[src/rtl/autocorr_lag_bank_if.sv]
// Bundles the autocorrelation engine's control, sample-memory and result signals.
// The engine connects through the slave modport; its controller connects through the master modport.
interface autocorr_lag_bank_if #(
  parameter int DATA_W   = 12,
  parameter int ADDR_W   = 11,
  parameter int NUM_LAGS = 5,
  parameter int LAG_W    = 8,
  parameter int ACC_W    = 36
);
  localparam int IDX_W = (NUM_LAGS > 1) ? $clog2(NUM_LAGS) : 1;

  logic                      start;
  logic [NUM_LAGS*LAG_W-1:0] lag_table;
  logic [ACC_W-1:0]          min_score;
  logic [ADDR_W-1:0]         mem_addr;
  logic [DATA_W-1:0]         mem_data;
  logic                      busy;
  logic                      done;
  logic [IDX_W-1:0]          best_idx;
  logic [ACC_W-1:0]          best_score;
  logic                      pitch_valid;
  logic [IDX_W-1:0]          rd_idx;
  logic [ACC_W-1:0]          rd_score;

  modport master (
    output start, lag_table, min_score, mem_data, rd_idx,
    input  mem_addr, busy, done, best_idx, best_score, pitch_valid, rd_score
  );

  modport slave (
    input  start, lag_table, min_score, mem_data, rd_idx,
    output mem_addr, busy, done, best_idx, best_score, pitch_valid, rd_score
  );
endinterface

[src/rtl/autocorr_lag_bank.sv]
// Autocorrelation pitch engine: R(k) = sum x[n]*x[n+lag_k] over a fixed window for each
// programmable lag, read from a 1-cycle synchronous sample memory, plus argmax selection.
module autocorr_lag_bank #(
  parameter int DATA_W   = 12,
  parameter int ADDR_W   = 11,
  parameter int WIN_LEN  = 1861,
  parameter int NUM_LAGS = 5,
  parameter int LAG_W    = 8,
  parameter int ACC_W    = 36
) (
  input logic               clk,
  input logic               rst_n,
  autocorr_lag_bank_if.slave bus
);
  localparam int IDX_W = (NUM_LAGS > 1) ? $clog2(NUM_LAGS) : 1;
  localparam int N_W   = (WIN_LEN > 1) ? $clog2(WIN_LEN) : 1;
  localparam int S_W   = DATA_W + 1;
  localparam int P_W   = 2 * S_W;
  localparam logic [S_W-1:0] MID = S_W'(1) << (DATA_W - 1);

  typedef enum logic [2:0] {IDLE, PHASE_A, PHASE_B, DRAIN, UPDATE} state_t;

  state_t                   state;
  logic [N_W-1:0]           n;
  logic [IDX_W-1:0]         k;
  logic signed [ACC_W-1:0]  acc;
  logic signed [S_W-1:0]    s_a;
  logic [LAG_W-1:0]         lag_q [NUM_LAGS];
  logic signed [ACC_W-1:0]  min_q;
  logic signed [ACC_W-1:0]  score [NUM_LAGS];
  logic signed [ACC_W-1:0]  best_score;
  logic [IDX_W-1:0]         best_idx;
  logic                     busy;
  logic                     done;
  logic                     pitch_valid;

  // Current read data in bipolar form; in PHASE_A/DRAIN it is the partner sample x[n+lag].
  logic signed [S_W-1:0]    s_in;
  logic signed [P_W-1:0]    prod;
  logic signed [ACC_W-1:0]  prod_ext;
  logic signed [ACC_W-1:0]  acc_sum;
  logic                     take_new;
  logic signed [ACC_W-1:0]  next_best;

  assign s_in      = $signed({1'b0, bus.mem_data} - MID);
  assign prod      = P_W'(s_a) * P_W'(s_in);
  assign prod_ext  = {{(ACC_W-P_W){prod[P_W-1]}}, prod};
  assign acc_sum   = acc + prod_ext;
  assign take_new  = (k == '0) || (acc > best_score);
  assign next_best = take_new ? acc : best_score;

  assign bus.mem_addr    = (state == PHASE_B) ? ADDR_W'(n) + ADDR_W'(lag_q[k]) : ADDR_W'(n);
  assign bus.busy        = busy;
  assign bus.done        = done;
  assign bus.best_idx    = best_idx;
  assign bus.best_score  = best_score;
  assign bus.pitch_valid = pitch_valid;
  assign bus.rd_score    = (32'(bus.rd_idx) < 32'(NUM_LAGS)) ? score[bus.rd_idx] : '0;

  always_ff @(posedge clk) begin
    if (!rst_n) begin
      state       <= IDLE;
      n           <= '0;
      k           <= '0;
      acc         <= '0;
      s_a         <= '0;
      busy        <= 1'b0;
      done        <= 1'b0;
      best_score  <= '0;
      best_idx    <= '0;
      pitch_valid <= 1'b0;
      for (int i = 0; i < NUM_LAGS; i++) score[i] <= '0;
    end else if (bus.start) begin
      // A start always wins, so a running computation is dropped without a done pulse.
      for (int i = 0; i < NUM_LAGS; i++) lag_q[i] <= bus.lag_table[i*LAG_W +: LAG_W];
      min_q       <= $signed(bus.min_score);
      state       <= PHASE_A;
      n           <= '0;
      k           <= '0;
      acc         <= '0;
      busy        <= 1'b1;
      done        <= 1'b0;
      best_score  <= '0;
      best_idx    <= '0;
      pitch_valid <= 1'b0;
      for (int i = 0; i < NUM_LAGS; i++) score[i] <= '0;
    end else begin
      done <= 1'b0;
      case (state)
        PHASE_A: begin
          if (n != '0) acc <= acc_sum;
          state <= PHASE_B;
        end
        PHASE_B: begin
          s_a <= s_in;
          if (n == N_W'(WIN_LEN - 1)) begin
            state <= DRAIN;
          end else begin
            n     <= n + N_W'(1);
            state <= PHASE_A;
          end
        end
        DRAIN: begin
          acc   <= acc_sum;
          state <= UPDATE;
        end
        UPDATE: begin
          score[k]   <= acc;
          best_score <= next_best;
          if (take_new) best_idx <= k;
          acc <= '0;
          n   <= '0;
          if (k == IDX_W'(NUM_LAGS - 1)) begin
            state       <= IDLE;
            busy        <= 1'b0;
            done        <= 1'b1;
            pitch_valid <= (next_best > min_q);
          end else begin
            k     <= k + IDX_W'(1);
            state <= PHASE_A;
          end
        end
        default: ;
      endcase
    end
  end
endmodule

[src/flat_wrapper.sv]
// flat-port wrapper written by rule: the top's interface ports become plain ports
module autocorr_lag_bank_flat 
#(
  parameter int DATA_W   = 12,
  parameter int ADDR_W   = 11,
  parameter int WIN_LEN  = 1861,
  parameter int NUM_LAGS = 5,
  parameter int LAG_W    = 8,
  parameter int ACC_W    = 36
)
  (clk, rst_n, bus_start, bus_lag_table, bus_min_score, bus_mem_data, bus_rd_idx, bus_mem_addr, bus_busy, bus_done, bus_best_idx, bus_best_score, bus_pitch_valid, bus_rd_score);
  autocorr_lag_bank_if #(.DATA_W(DATA_W), .ADDR_W(ADDR_W), .NUM_LAGS(NUM_LAGS), .LAG_W(LAG_W), .ACC_W(ACC_W)) bus_i ();
  input logic clk;
  input logic rst_n;
  input wire logic [$bits(bus_i.start)-1:0] bus_start;
  input wire logic [$bits(bus_i.lag_table)-1:0] bus_lag_table;
  input wire logic [$bits(bus_i.min_score)-1:0] bus_min_score;
  input wire logic [$bits(bus_i.mem_data)-1:0] bus_mem_data;
  input wire logic [$bits(bus_i.rd_idx)-1:0] bus_rd_idx;
  output wire logic [$bits(bus_i.mem_addr)-1:0] bus_mem_addr;
  output wire logic [$bits(bus_i.busy)-1:0] bus_busy;
  output wire logic [$bits(bus_i.done)-1:0] bus_done;
  output wire logic [$bits(bus_i.best_idx)-1:0] bus_best_idx;
  output wire logic [$bits(bus_i.best_score)-1:0] bus_best_score;
  output wire logic [$bits(bus_i.pitch_valid)-1:0] bus_pitch_valid;
  output wire logic [$bits(bus_i.rd_score)-1:0] bus_rd_score;
  assign bus_i.start = bus_start;
  assign bus_i.lag_table = bus_lag_table;
  assign bus_i.min_score = bus_min_score;
  assign bus_i.mem_data = bus_mem_data;
  assign bus_i.rd_idx = bus_rd_idx;
  assign bus_mem_addr = bus_i.mem_addr;
  assign bus_busy = bus_i.busy;
  assign bus_done = bus_i.done;
  assign bus_best_idx = bus_i.best_idx;
  assign bus_best_score = bus_i.best_score;
  assign bus_pitch_valid = bus_i.pitch_valid;
  assign bus_rd_score = bus_i.rd_score;
  autocorr_lag_bank #(.DATA_W(DATA_W), .ADDR_W(ADDR_W), .WIN_LEN(WIN_LEN), .NUM_LAGS(NUM_LAGS), .LAG_W(LAG_W), .ACC_W(ACC_W)) u_core (.clk(clk), .rst_n(rst_n), .bus(bus_i));
endmodule
[config.mk]
export PLATFORM = ihp-sg13g2
export DESIGN_NAME = autocorr_lag_bank_flat
export DESIGN_NICKNAME = d
export VERILOG_FILES = /design/src/rtl/autocorr_lag_bank_if.sv /design/src/rtl/autocorr_lag_bank.sv /design/src/flat_wrapper.sv
export SDC_FILE = /design/constraint.sdc
export NUM_CORES = 1
export LEC_CHECK = 0
export BUFFER_PORTS_ARGS = -buffer_cell sg13g2_buf_4
export CORE_ASPECT_RATIO = 1.4
export CORE_UTILIZATION = 27
export DETAILED_ROUTE_END_ITERATION = 8
export MAX_ROUTING_LAYER = Metal4
export PLACE_DENSITY = 0.46
export SLEW_MARGIN = 25
export SYNTH_ARGS = -nofsm -noshare
export SYNTH_HDL_FRONTEND = slang
export SYNTH_SLANG_ARGS = --single-unit
[constraint.sdc]
create_clock -name clk -period 5.1 [get_ports clk]
set_input_delay 1.02 -clock clk [delete_from_list [all_inputs] [get_ports clk]]
set_output_delay 1.02 -clock clk [all_outputs]
set_load 0.01 [all_outputs]
* Word level (Yosys, flattened, before mapping)
Memories as Yosys holds them, arrays and structs flattened. A register that Yosys moved wholly into a read port is not among the register bits. Index checks and enable logic that the tools add are counted.
Storage, ports and cells: register bits after elaboration 144, latch bits 0, memory bits (writable) 220, bits in read-only memories 0, input bits 94, logic and storage cells 93, memories kept 2
Memory list:
- u_core.score | depth 5, width 36, rd ports 1, clocked after memory_dff 0, write ports 5, line autocorr_lag_bank.sv:30 | logic signed [ACC_W-1:0] score [NUM_LAGS];
- u_core.lag_q | depth 5, width 8, rd ports 1, clocked after memory_dff 1, write ports 5, line autocorr_lag_bank.sv:28 | logic [LAG_W-1:0] lag_q [NUM_LAGS];
Operators by class: add/subtract/negate cells 5, multiply operators 1, div/mod/pow operators 0, $lt $le $gt $ge 3, equal/unequal tests 8, shift operators 0, muxes and demuxes 33, bitwise logic cells 9, reduce and logical (&&, ||, !) cells 20
Operators with widths (number):
- two-way mux 36 bit | 9
- one-hot mux 36 bit (3 select lines) | 1
- greater-than comparator 36 bit | 2
- adder 36 x 26 -> 36 bit | 1
- OR reduction 36 bit | 1
- multiplier 13 x 13 -> 26 bit | 1
- two-way mux 11 bit | 2
- one-hot mux 11 bit (2 select lines) | 1
- AND reduction 2 bit | 8
- two-way mux 1 bit | 15
- subtractor 12 x 12 -> 13 bit (second input constant) | 1
- one-hot mux 3 bit (4 select lines) | 1
- adder 11 x 1 -> 11 bit (second input constant) | 1
- adder 11 x 8 -> 11 bit | 1
- equality test 11 bit (second input constant) | 1
- nonzero test 11 bit | 1
- two-way mux 3 bit | 3
- equality test 3 x 2 -> 1 bit (second input constant) | 2
- equality test 3 bit (second input constant) | 2
- nonzero test 2 bit | 3
- bitwise OR 1 bit | 5
- nonzero test 5 bit | 1
- inverter 1 bit | 4
- nonzero test 4 bit | 1
- other kinds (11) | 11

* Longest topological paths before layout
Gate-level depths: netlist (run 1).
word-level depth 7, depth in mapped cells 34

* Worst setup path after synthesis (run 1)
Ideal clock, no wire load.
path kind in2reg, start point input bus_mem_data[1], end point register u_core.acc[34], setup time 0.127 ns, data arrival time 4.326 ns, data required time 4.973 ns, path slack 0.647 ns, stages 31, buffers on the path 6, path through buf_8 > or3_1 > buf_4 > a21oi_1 > nand3b_1 > buf_2 > xnor2_1 > xor2_1 > xnor2_1 > xnor2_1 > xnor2_1 > xnor2_1 > xnor2_1 > xnor2_1 > buf_4 > xor2_1 > nand4_1 > or4_1 > nand4_1 > buf_4 > a221oi_1 > a221oi_1 > nor2_1 > o21ai_1 > and2_1 > buf_4 > nand2_1 > a21oi_2 > o21ai_1 > xnor2_1 > o21ai_1
Between the ends: cells in the longest elaborated chain, start to end 5
Ends and longest elaborated chain:
- start: declaration | line flat_wrapper.sv:18 | input wire logic [$bits(bus_i.mem_data)-1:0] bus_mem_data;
- subtractor 12 x 12 -> 13 bit * | line autocorr_lag_bank.sv:45 | assign s_in = $signed({1'b0, bus.mem_data} - MID);
- multiplier 13 x 13 -> 26 bit * | line autocorr_lag_bank.sv:46 | assign prod = P_W'(s_a) * P_W'(s_in);
- adder 36 x 26 -> 36 bit * | line autocorr_lag_bank.sv:48 | assign acc_sum = acc + prod_ext;
- two-way mux 36 bit | line autocorr_lag_bank.sv:91 | if (n != '0) acc <= acc_sum;
- one-hot mux 36 bit (3 select lines) * | line autocorr_lag_bank.sv:89 | case (state)
- end signal: assignment | line autocorr_lag_bank.sv:91
- end signal: assignment | line autocorr_lag_bank.sv:104 | acc <= acc_sum;
- end: declaration | line autocorr_lag_bank.sv:26 | logic signed [ACC_W-1:0] acc;
Every way passes the cells marked *; elsewhere a longest branch is shown, timed or not. The select of a mux whose other input is x is not followed. A chain may end at the register's enable or synchronous reset.

* Final worst setup path (run 1)
start point input bus_mem_data[2], end point register u_core.acc[34]
Same word-level chain as after synthesis.

==> results of run 1 <==
cells by family (layout without fill, tap and decap cells):
group                  after synthesis  after routing
AO/OA/AOI/OAI                     1164           1164
XOR/XNOR                           490            490
buffers and inverters              829           1092
flip-flops                         366            366
multiplexers                       158            158
other                                1            366
AND/OR/NAND/NOR                   1632           1632
state kept, by name, summed over array words and instances (netlist names), 11 cells and up, named ones only:
name and flops:
u_core.score 180, u_core.s_a 12, u_core.n 11, u_core.acc 36, u_core.bus.best_score 36, u_core.lag_q 40, u_core.min_q 36
stage by stage:
| step | hold slack, ns | setup TNS (ns) | power, mW | std cells | worst slack, ns |
|---|---|---|---|---|---|
| detailed placement | 0.2800 | -0.08392 | 4.900 | 5206 | -0.08392 |
| global route | 0.2969 | 0 | 7.720 | 5268 | 0.003773 |
| finish | 0.2833 | 0 | 7.461 | 5268 | 0.2387 |
| global placement | 0.2759 | -0.1258 | 4.896 | 5206 | -0.1196 |
| CTS | 0.2878 | 0 | 7.512 | 5264 | 0.3299 |
| floorplan | 0.2664 | 0 | 4.673 | 5005 | 0.6470 |
worst min-delay path: stages (launching register included):
cell      delay, ns
dfrbpq_1       0.17
nand3_1        0.04
o21ai_1        0.04
cell usage in the layout (no fill, tap or decap), types with 56 or more instances in the layout:
cell type  instances
a21o_1            84
a21oi_1          297
a221oi_1          66
a22oi_1          221
and2_1            85
buf_1            531
buf_16            57
buf_4            183
dfrbpq_1         366
inv_1            261
mux2_1           114
nand2_1          618
nand2b_1          91
nand3_1          193
nand4_1           56
nor2_1           264
nor3_1            78
o21ai_1          488
tiehi            366
xnor2_1          363
xor2_1           127
cell type report:
class | instances | area [sq um] | share of cell area (%)
Clock inverter | 1 | 7.258 | 0.01065
Clock buffer | 57 | 2586 | 3.795
Inverter | 265 | 1453 | 2.133
Tie cell | 366 | 2656 | 3.899
Sequential cell | 366 | 17930 | 26.32
Timing Repair Buffer | 769 | 7154 | 10.50
Multi-Input combinational cell | 3444 | 36350 | 53.35
report_power, final:
part / switching (mW) / internal (mW) / total, mW
combinational: 0.465 / 0.356 / 0.821
clock: 0.962 / 1.63 / 2.60
sequential: 0.0560 / 3.99 / 4.04
total: 1.48 / 5.97 / 7.46
what timing repair did:
action,CTS,global route
endpoints found under the setup margin,0,3
setup buffers,0,4
resized for setup,0,1
per-layer routing:
metal,part of all wire [%],GRT usage (%)
Metal5,0,-
Metal4,3.2,0.1121
Metal3,44,12.44
Metal2,53,19.17
path summary, 6_finish.rpt:
kind | slack, ns | end | startpoint
worst min-delay path | 0.28 | u_core.score[1][26] | u_core.score[1][26]
worst min register to register | 0.28 | u_core.score[1][26] | u_core.score[1][26]
worst max register to register | 0.55 | u_core.acc[34] | u_core.s_a[5]
worst max-delay path | 0.24 | u_core.acc[34] | bus_mem_data[2]
==> reports/results.ini, run 1 <==
[die]
tapCellCount=0
dieArea_sq_um=263000
fp.coreArea_sq_um=226800
rows=149
initial_utilization_pct=27.12
die_w_microns=438.4
design.portCount=183
die_h_microns=599.8

[sta]
timing.final.crit_period_ns=4.861
timing.slew.headroom_pct=64.27
max_freq_ghz=0.2057
worstMarginPinSlew_ns=0.8960
rsz0062_at_grt=no
final_hold_viol_count=0
drv_fanout=0
post-route-period-util_pct=95.32
finalSetupViolations=0
final_max_slew_viol_count=0
fin_skew_ns=0.02097

[setup_path]
worst-endpoint-required_ns=5.28
crit_path_end_kind=register
reg2reg_depth=29
crit_path_start_kind=primary input
cpPeakStageDelay_ns=0.25
crit_path_top_delay_cell=nand4_1
worst_path_dominant_cell_family=compound AO/OA/AOI/OAI gates
critPathMostFrequentCell=o21ai_1
worstPathMaxFanout=8
worstPathBufferInverterCount=5
cp.arrival_ns=5.04
worstSetupPathType=primary input to register
crit_path_cell_count=30

[synth]
synth_comb_area_leader=simple AND/OR/NAND/NOR gates
syn_avg_cell_area_sq_um=13.26
yosys_most_used_dff=dfrbpq_1
top_cell_type_s_share_of_synthesized_area_pct=29.15
post_synth_and_or_nand_nor_area_fraction_pct=22.47
synth.top_cells.by_area=dfrbpq_1 (29%), xnor2_1 (8.6%), nand2_1 (7.3%)
netlist-cell-type-count=40
synth.ff_latch_count=366
yosys-mux-area-fraction_pct=6.088
ys.warnings.count=4
post_synth_inst_count=4640
yosys-top-cells-count=nand2_1 (618), o21ai_1 (488), buf_1 (400), dfrbpq_1 (366), xnor2_1 (363)
synth_most_common_cell=nand2_1
synthesis.area_sq_um=61520
synth_xor_xnor_area_share_pct=11.56
yosys.area.top_type=dfrbpq_1
sequential_to_total_area_share_from_yosys_stat_pct=29.15
synth_compound_area_share_pct=18.96

[clock_tree]
largest_buffer_count_on_any_clock_path=3
holdBufCountCts=0
worstSkewPairLatency_ns=0.32
cts_tree=done
cts_inserted_buffers=55
h-tree-depth=3
clock_sinks=366
cts-root-buf=buf_16
clkSlewWorstSetupHoldPaths_ns=0.03

[power]
static_leakage_nw=10140
pwr_density_cell_nw_per_um2=109.5
ir_drop_mv=4.777

[global_routing]
maximum_number_of_pins_on_one_net_before_global_route_repair=9
globalRoute.totalOverflow=0
antenna_found_initial=1
grt_usage_pct=10.70
first_global_vias=31670
wire_length_of_the_first_global_routing_pass_mm=237.7

[final_layout]
antennaDiodeCount=0
flow.area_growth_from_synthesis_pct=10.75
nNetsFinal=5361
fillCellCount=15630
layout.core_utilization_pct=30.04
final_cell_area_sq_um=68130
share_of_post_route_cells_with_drive_strength_above_1_pct=6.150

[drt]
detailroute.via_count=32320
avgRoutedWirePerCell_microns=30.78
avgViaCountPerCell=6.136
final_antenna_net_count=0
wl_mm=162.1
metal3WireLength_mm=70.88
detailedRoute.firstPassIterationCount=5
metal4WireLength_mm=5.199
remaining_drc_errors=0
wl_metal2_mm=86.05
detail_route.iter0.violations=1797

[placement]
placement.cell_area_sq_um=65510
number_of_buffers_inserted_by_port_buffering=182
post_detailed_placement_half_perimeter_wirelength_mm=135.9
place_congestion=0.5686

[min_path]
hold_class=register to register
worstHoldPathCells=2

[run]
timing.max_cap.violations=0

[status]
run_status=complete, no violations

Note: power is estimated with default switching activity, not from simulation.
==> inputs of run 2 (changes only) <==
--- a/config.mk
+++ b/config.mk
@@ -5,12 +5,13 @@
 export SDC_FILE = /design/constraint.sdc
 export NUM_CORES = 1
 export LEC_CHECK = 0
+export ABC_AREA = 1
 export BUFFER_PORTS_ARGS = -buffer_cell sg13g2_buf_4
 export CORE_ASPECT_RATIO = 1.4
 export CORE_UTILIZATION = 27
 export DETAILED_ROUTE_END_ITERATION = 8
 export MAX_ROUTING_LAYER = Metal4
-export PLACE_DENSITY = 0.46
+export PLACE_DENSITY = 0.47
 export SLEW_MARGIN = 25
 export SYNTH_ARGS = -nofsm -noshare
 export SYNTH_HDL_FRONTEND = slang
==> run 2 against run 1 <==
Compared with the run above:
- fmax increased by 3.1%
- combinational power is 36% higher
- wire length fell by 16%
- register-to-register slack better by 0.20 ns
- hold slack gained 0.0017 ns
- synthesized cell count down 11%
- sequential power decreased by 1%
- largest cell class unchanged
- largest power group unchanged
==> reports/results.ini, run 2 <==
[sta]
timing.final.crit_period_ns=4.716  ; -0.1455 ns
fin_skew_ns=0.009399  ; -0.01157 ns
final_max_slew_viol_count=0  ; unchanged
finalSetupTns_ns=0  ; unchanged
max_freq_ghz=0.2121  ; +3.1%
worstMarginPinSlew_ns=0.5595  ; -0.3365 ns
rsz0062_at_grt=no
timing.slew.headroom_pct=77.69  ; +13 points
drv_fanout=0  ; unchanged
final_hold_viol_count=0  ; unchanged
finalSetupViolations=0  ; unchanged
post-route-period-util_pct=92.47  ; -2.9 points

[final_layout]
layoutNonFillerInstCount=4762  ; -9.6%
flow.area_growth_from_synthesis_pct=13.88
antennaDiodeCount=0  ; unchanged
nNetsFinal=4855  ; -9.4%
share_of_post_route_cells_with_drive_strength_above_1_pct=8.211  ; +2.1 points
registers.top_by_ff_count=u_core.score
largest_registers=u_core.score (180), u_core.lag_q (40)
layout_commonest_cell=nand2_1
mostFrequentLayoutCells=nand2_1 (668), inv_1 (519), o21ai_1 (478), a21oi_1 (371)
layout.core_utilization_pct=30.92  ; +0.89 points
largest_reg_flops=180  ; unchanged
final_cell_area_sq_um=59340  ; -13%

[setup_path]
worstSetupPathType=primary input to register
worstPathMaxFanout=8  ; unchanged
crit_path_start_kind=primary input
worst-endpoint-required_ns=5.26  ; -0.02 ns
crit_path_end_kind=register
worst_path_dominant_cell_family=simple AND/OR/NAND/NOR gates
cpPeakStageDelay_ns=0.20  ; -0.05 ns
reg2reg_setup_slack_ns=0.75  ; +0.20 ns
cp.arrival_ns=4.87  ; -0.17 ns
critPathMostFrequentCell=nand2_2
crit_path_top_delay_cell=xor2_1
worstPathBufferInverterCount=2  ; -3

[placement]
placement.cell_area_sq_um=56740  ; -13%
post_detailed_placement_half_perimeter_wirelength_mm=113.3  ; -17%
post_placement_cell_count=4703  ; -9.7%
number_of_buffers_inserted_by_port_buffering=182  ; unchanged
place_congestion=0.6068  ; +6.7%

[drt]
wl_mm=136.6  ; -16%
remaining_drc_errors=0  ; unchanged
detailedRoute.firstPassIterationCount=5  ; unchanged
avgRoutedWirePerCell_microns=28.69  ; -6.8%
final_antenna_net_count=0  ; unchanged
avgViaCountPerCell=5.674  ; -7.5%
detailroute.via_count=27020  ; -16%
detail_route.iter0.violations=1574  ; -12%

[clock_tree]
largest_buffer_count_on_any_clock_path=3  ; unchanged
worstSkewPairLatency_ns=0.29  ; -0.03 ns
cts_inserted_buffers=55  ; unchanged
cts_resized=0  ; unchanged
clock_sinks=366  ; unchanged
holdBufCountCts=0  ; unchanged
postCtsSetupBuffers=0  ; unchanged
cts-root-buf=buf_16
h-tree-depth=3  ; unchanged
cts_tree=done
clkSlewWorstSetupHoldPaths_ns=0.02  ; about the same

[power]
pwr_density_cell_nw_per_um2=129.2  ; +18%
power.total_mw=7.667  ; +2.8%
ir_drop_mv=4.177  ; -13%
static_leakage_nw=8457  ; -17%

[synth]
post_synth_inst_count=4135  ; -11%
netlist-cell-type-count=39  ; -2.5%
yosys_most_used_dff=dfrbpq_1
ys.warnings.count=4  ; unchanged
synthesis.area_sq_um=52110  ; -15%
yosys-top-cells-count=nand2_1 (668), inv_1 (519), o21ai_1 (478), a21oi_1 (371), dfrbpq_1 (366)
yosys.area.top_type=dfrbpq_1
synth.top_cells.by_area=dfrbpq_1 (34%), nand2_1 (9.3%), o21ai_1 (8.3%)
synth_most_common_cell=nand2_1
top_cell_type_s_share_of_synthesized_area_pct=34.41  ; +5.3 points
synth.ff_latch_count=366  ; unchanged
syn_avg_cell_area_sq_um=12.60  ; -4.9%
sequential_to_total_area_share_from_yosys_stat_pct=34.41  ; +5.3 points

[die]
design.portCount=183  ; unchanged
die_h_microns=554.8  ; -7.5%
rows=137  ; -8.1%
die_w_microns=406.3  ; -7.3%
dieArea_sq_um=225400  ; -14%
fp.coreArea_sq_um=191900  ; -15%
tapCellCount=0  ; unchanged
initial_utilization_pct=27.16  ; +0.033 points

[status]
run_status=complete, no violations

[run]
timing.max_cap.violations=0  ; unchanged

[global_routing]
maximum_number_of_pins_on_one_net_before_global_route_repair=9  ; unchanged
wire_length_of_the_first_global_routing_pass_mm=200.3  ; -16%
antenna_found_initial=0  ; -1
grt_usage_pct=10.65  ; -0.044 points
first_global_vias=26930  ; -15%
globalRoute.totalOverflow=0  ; unchanged

[min_path]
hold_class=register to register

run 2: logic make-up after synthesis:
group	share of synthesized area, %
buffers and inverters	10.87
AND/OR/NAND/NOR	24.31
other	0.01393
multiplexers	0.8705
flip-flops	34.41
XOR/XNOR	11.81
AO/OA/AOI/OAI	17.72
run 2: power breakdown:
part           internal [mW]  switching, mW
Sequential              3.97         0.0320
Combinational          0.451          0.665
Clock                   1.63          0.915
run 2: routing by layer:
layer	vias to the layer above	track usage, %	share of wire (%)	wire length, microns
Metal5	-	-	0	0
Metal4	0	0.05686	3.1	4200
Metal3	516	11.77	42	56800
Metal2	12160	19.87	55	75640
Metal1	14350	-	-	-
run 2: worst reg2reg max path, delay by kind of cell (launching register included):
family                    cells  stage delay (ns)
and+or+nand+nor              29             2.17
AOI/OAI and AO/OA             2             0.14
DFF                           1             0.26
buffers and inverters         2             0.35
xor gates and xnor gates      8             1.29
run 2: final timing paths:
kind / from / endpoint / cells after the start
worst max-delay path: bus_mem_data[3] / u_core.acc[34] / 41
worst min-delay path: u_core.score[4][18] / u_core.score[4][18] / 2
worst max register to register: u_core.s_a[3] / u_core.acc[34] / 41
worst min register to register: u_core.score[4][18] / u_core.score[4][18] / 2
run 2: area by class of cell:
cell class | count | area (sq um)
Tie cell | 366 | 2656
Fill cell | 13300 | 132600
Sequential cell | 366 | 17930
Timing Repair Buffer | 461 | 4697
Multi-Input combinational cell | 2976 | 28510
Inverter | 535 | 2956
Clock inverter | 1 | 7.258
Clock buffer | 57 | 2586
run 2: metrics by stage:
step                      setup WS [ns]  hold WS, ns
final                            0.3842       0.2850
after global routing           0.003024       0.2994
after CTS                        0.4604       0.2895
after detailed placement         0.1265       0.2807
after global placement           0.1357       0.2775
after floorplan                  0.7576       0.2644
==> inputs of run 3 (changes only) <==
--- a/config.mk
+++ b/config.mk
@@ -6,7 +6,7 @@
 export NUM_CORES = 1
 export LEC_CHECK = 0
 export ABC_AREA = 1
-export BUFFER_PORTS_ARGS = -buffer_cell sg13g2_buf_4
+export BUFFER_PORTS_ARGS = -buffer_cell sg13g2_buf_2
 export CORE_ASPECT_RATIO = 1.4
 export CORE_UTILIZATION = 27
 export DETAILED_ROUTE_END_ITERATION = 8
==> run 3 against run 2 <==
Compared with the run above:
- clock power about the same
- fmax rose by 0.39%
- core utilization is 0.47 points lower
- sequential power hardly changed
- cell area shrank 1.5%
- via count shrank 1.2%
- setup slack better by 0.018 ns
==> reports/results.ini, run 3 (synthesized netlist as in run 2, its figures left out) <==
[setup_path]
crit_path_top_delay_cell=nand3_1
cpPeakStageDelay_ns=0.15  ; -0.05 ns
worstSetupPathType=primary input to register
crit_path_start_kind=primary input
worst-endpoint-required_ns=5.26  ; about the same
critPathMostFrequentCell=nand2_2
crit_path_end_kind=register
worstPathMaxFanout=7  ; -1
reg2reg_setup_slack_ns=0.77  ; +0.02 ns
cp.arrival_ns=4.86  ; about the same

[run]
timing.max_cap.violations=0  ; unchanged

[die]
die_h_microns=554.8  ; unchanged
dieArea_sq_um=225400  ; unchanged
rows=137  ; unchanged
design.portCount=183  ; unchanged
die_w_microns=406.3  ; unchanged
initial_utilization_pct=27.16  ; unchanged
fp.coreArea_sq_um=191900  ; unchanged
tapCellCount=0  ; unchanged

[global_routing]
maximum_number_of_pins_on_one_net_before_global_route_repair=9  ; unchanged
wire_length_of_the_first_global_routing_pass_mm=195.3  ; -2.5%
antenna_found_initial=0  ; unchanged
grt_usage_pct=10.31  ; -0.34 points
globalRoute.totalOverflow=0  ; unchanged
first_global_vias=26920  ; -0.059%

[power]
pwr-share-clk_pct=33.4  ; about the same
ir_drop_mv=12.91  ; +210%
pwr_density_cell_nw_per_um2=130.5  ; +1.0%
static_leakage_nw=8503  ; +0.54%
netSwitchingPower_mw=1.594  ; -1.1%
power.total_mw=7.628  ; -0.51%
share_of_total_power_consumed_by_net_switching_pct=20.90  ; -0.12 points
internal_power_consumption_mw=6.025  ; -0.36%
p_seq_share_pct=52.4  ; +0.2 points
combinationalPowerShare_pct=14.1  ; -0.5 points

[clock_tree]
h-tree-depth=3  ; unchanged
cts_tree=done
largest_buffer_count_on_any_clock_path=3  ; unchanged
holdBufCountCts=0  ; unchanged
clock_sinks=366  ; unchanged
cts-root-buf=buf_16
worstSkewPairLatency_ns=0.29  ; about the same
clkSlewWorstSetupHoldPaths_ns=0.02  ; about the same
cts_inserted_buffers=55  ; unchanged

[sta]
rsz0062_at_grt=no
timing.final.crit_period_ns=4.698  ; -0.01810 ns
fin_skew_ns=0.01253  ; +0.003131 ns
finalSetupViolations=0  ; unchanged
post-route-period-util_pct=92.11  ; -0.35 points
final_max_slew_viol_count=0  ; unchanged
max_freq_ghz=0.2129  ; +0.39%
timing.slew.headroom_pct=72.72  ; -5.0 points
final_hold_viol_count=0  ; unchanged
drv_fanout=0  ; unchanged
finalSetupTns_ns=0  ; unchanged
worstMarginPinSlew_ns=0.6840  ; +0.1245 ns

[drt]
metal3WireLength_mm=54.95  ; -3.3%
final_antenna_net_count=0  ; unchanged
detail_route.iter0.violations=1289  ; -18%
detailroute.via_count=26700  ; -1.2%
avgRoutedWirePerCell_microns=27.77  ; -3.2%
remaining_drc_errors=0  ; unchanged
wl_mm=132.5  ; -3.0%
avgViaCountPerCell=5.595  ; -1.4%
wl_metal2_mm=73.19  ; -3.2%
detailedRoute.firstPassIterationCount=5  ; unchanged
metal4WireLength_mm=4.389  ; +4.5%

[final_layout]
nNetsFinal=4865  ; +0.21%
antennaDiodeCount=0  ; unchanged
mostFrequentLayoutCells=nand2_1 (668), inv_1 (518), o21ai_1 (478), a21oi_1 (371)
share_of_post_route_cells_with_drive_strength_above_1_pct=8.277  ; +0.067 points
flow.area_growth_from_synthesis_pct=12.16
largest_registers=u_core.score (180), u_core.lag_q (40)
largest_reg_flops=180  ; unchanged
layout_commonest_cell=nand2_1
registers.top_by_ff_count=u_core.score

[placement]
place_congestion=0.6137  ; +1.1%
post_detailed_placement_half_perimeter_wirelength_mm=110.5  ; -2.5%
number_of_buffers_inserted_by_port_buffering=182  ; unchanged

[status]
run_status=complete, no violations

[min_path]
hold_class=register to register

-- run 3: cell types whose count changed in the layout (fill, tap and decap cells not counted), sizes merged --
cell	delta
buf	+10
-- run 3: worst paths after layout --
kind,start,endpoint,cells after the start
min,u_core.score[4][30],u_core.score[4][30],2
max reg2reg,u_core.s_a[1],u_core.acc[34],44
max,bus_mem_data[3],u_core.acc[34],49
min reg2reg,u_core.score[4][30],u_core.score[4][30],2
-- run 3: cell type report --
type | instances | area, sq um
Tie cell | 366 | 2656
Timing Repair Buffer | 471 | 3801
Clock buffer | 57 | 2586
Clock inverter | 1 | 7.258
Multi-Input combinational cell | 2976 | 28510
Sequential cell | 366 | 17930
Inverter | 535 | 2957
Fill cell | 13330 | 133400
-- run 3: timing repair --
action,4_1_cts,5_1_grt
setup endpoints to repair,0,3
gates resized for setup,0,1
setup buffers,0,3
-- run 3: worst max-delay path, delay by kind of cell --
kind	cells	cell delay, ns
buffers and inverters	3	0.35
and+or+nand+nor	40	2.84
xor gates and xnor gates	5	0.56
AOI/OAI and AO/OA	1	0.07
-- run 3: power by group through the flow --
stage | clock (mW) | combinational [mW] | sequential, mW
floorplan | 0 | 0.869 | 4.02
global placement | 0 | 1.07 | 4.03
detailed placement | 0 | 1.08 | 4.03
CTS | 2.59 | 1.08 | 4.00
global route | 2.70 | 1.21 | 4.00
finish | 2.55 | 1.08 | 4.00
-- run 3: metal layers --
layer | up-vias | track usage (%) | part of all wire (%)
Metal2 | 11930 | 18.90 | 55
Metal5 | - | - | 0
Metal1 | 14380 | - | -
Metal3 | 395 | 11.46 | 41
Metal4 | 0 | 0.3045 | 3.3
-- run 3: stage by stage --
stage,util (%),cells,hold WS (ns),area (sq um),setup slack [ns]
2_1_floorplan,-,4500,0.2644,54760,0.7576
3_3_place_gp,29.09,4711,0.2764,55830,0.04971
3_5_place_dp,29.09,4711,0.2809,55830,0.05224
4_1_cts,30.45,4769,0.2888,58420,0.4024
5_1_grt,30.46,4772,0.2990,58450,0.01092
6_report,30.46,4772,0.2844,58450,0.4023
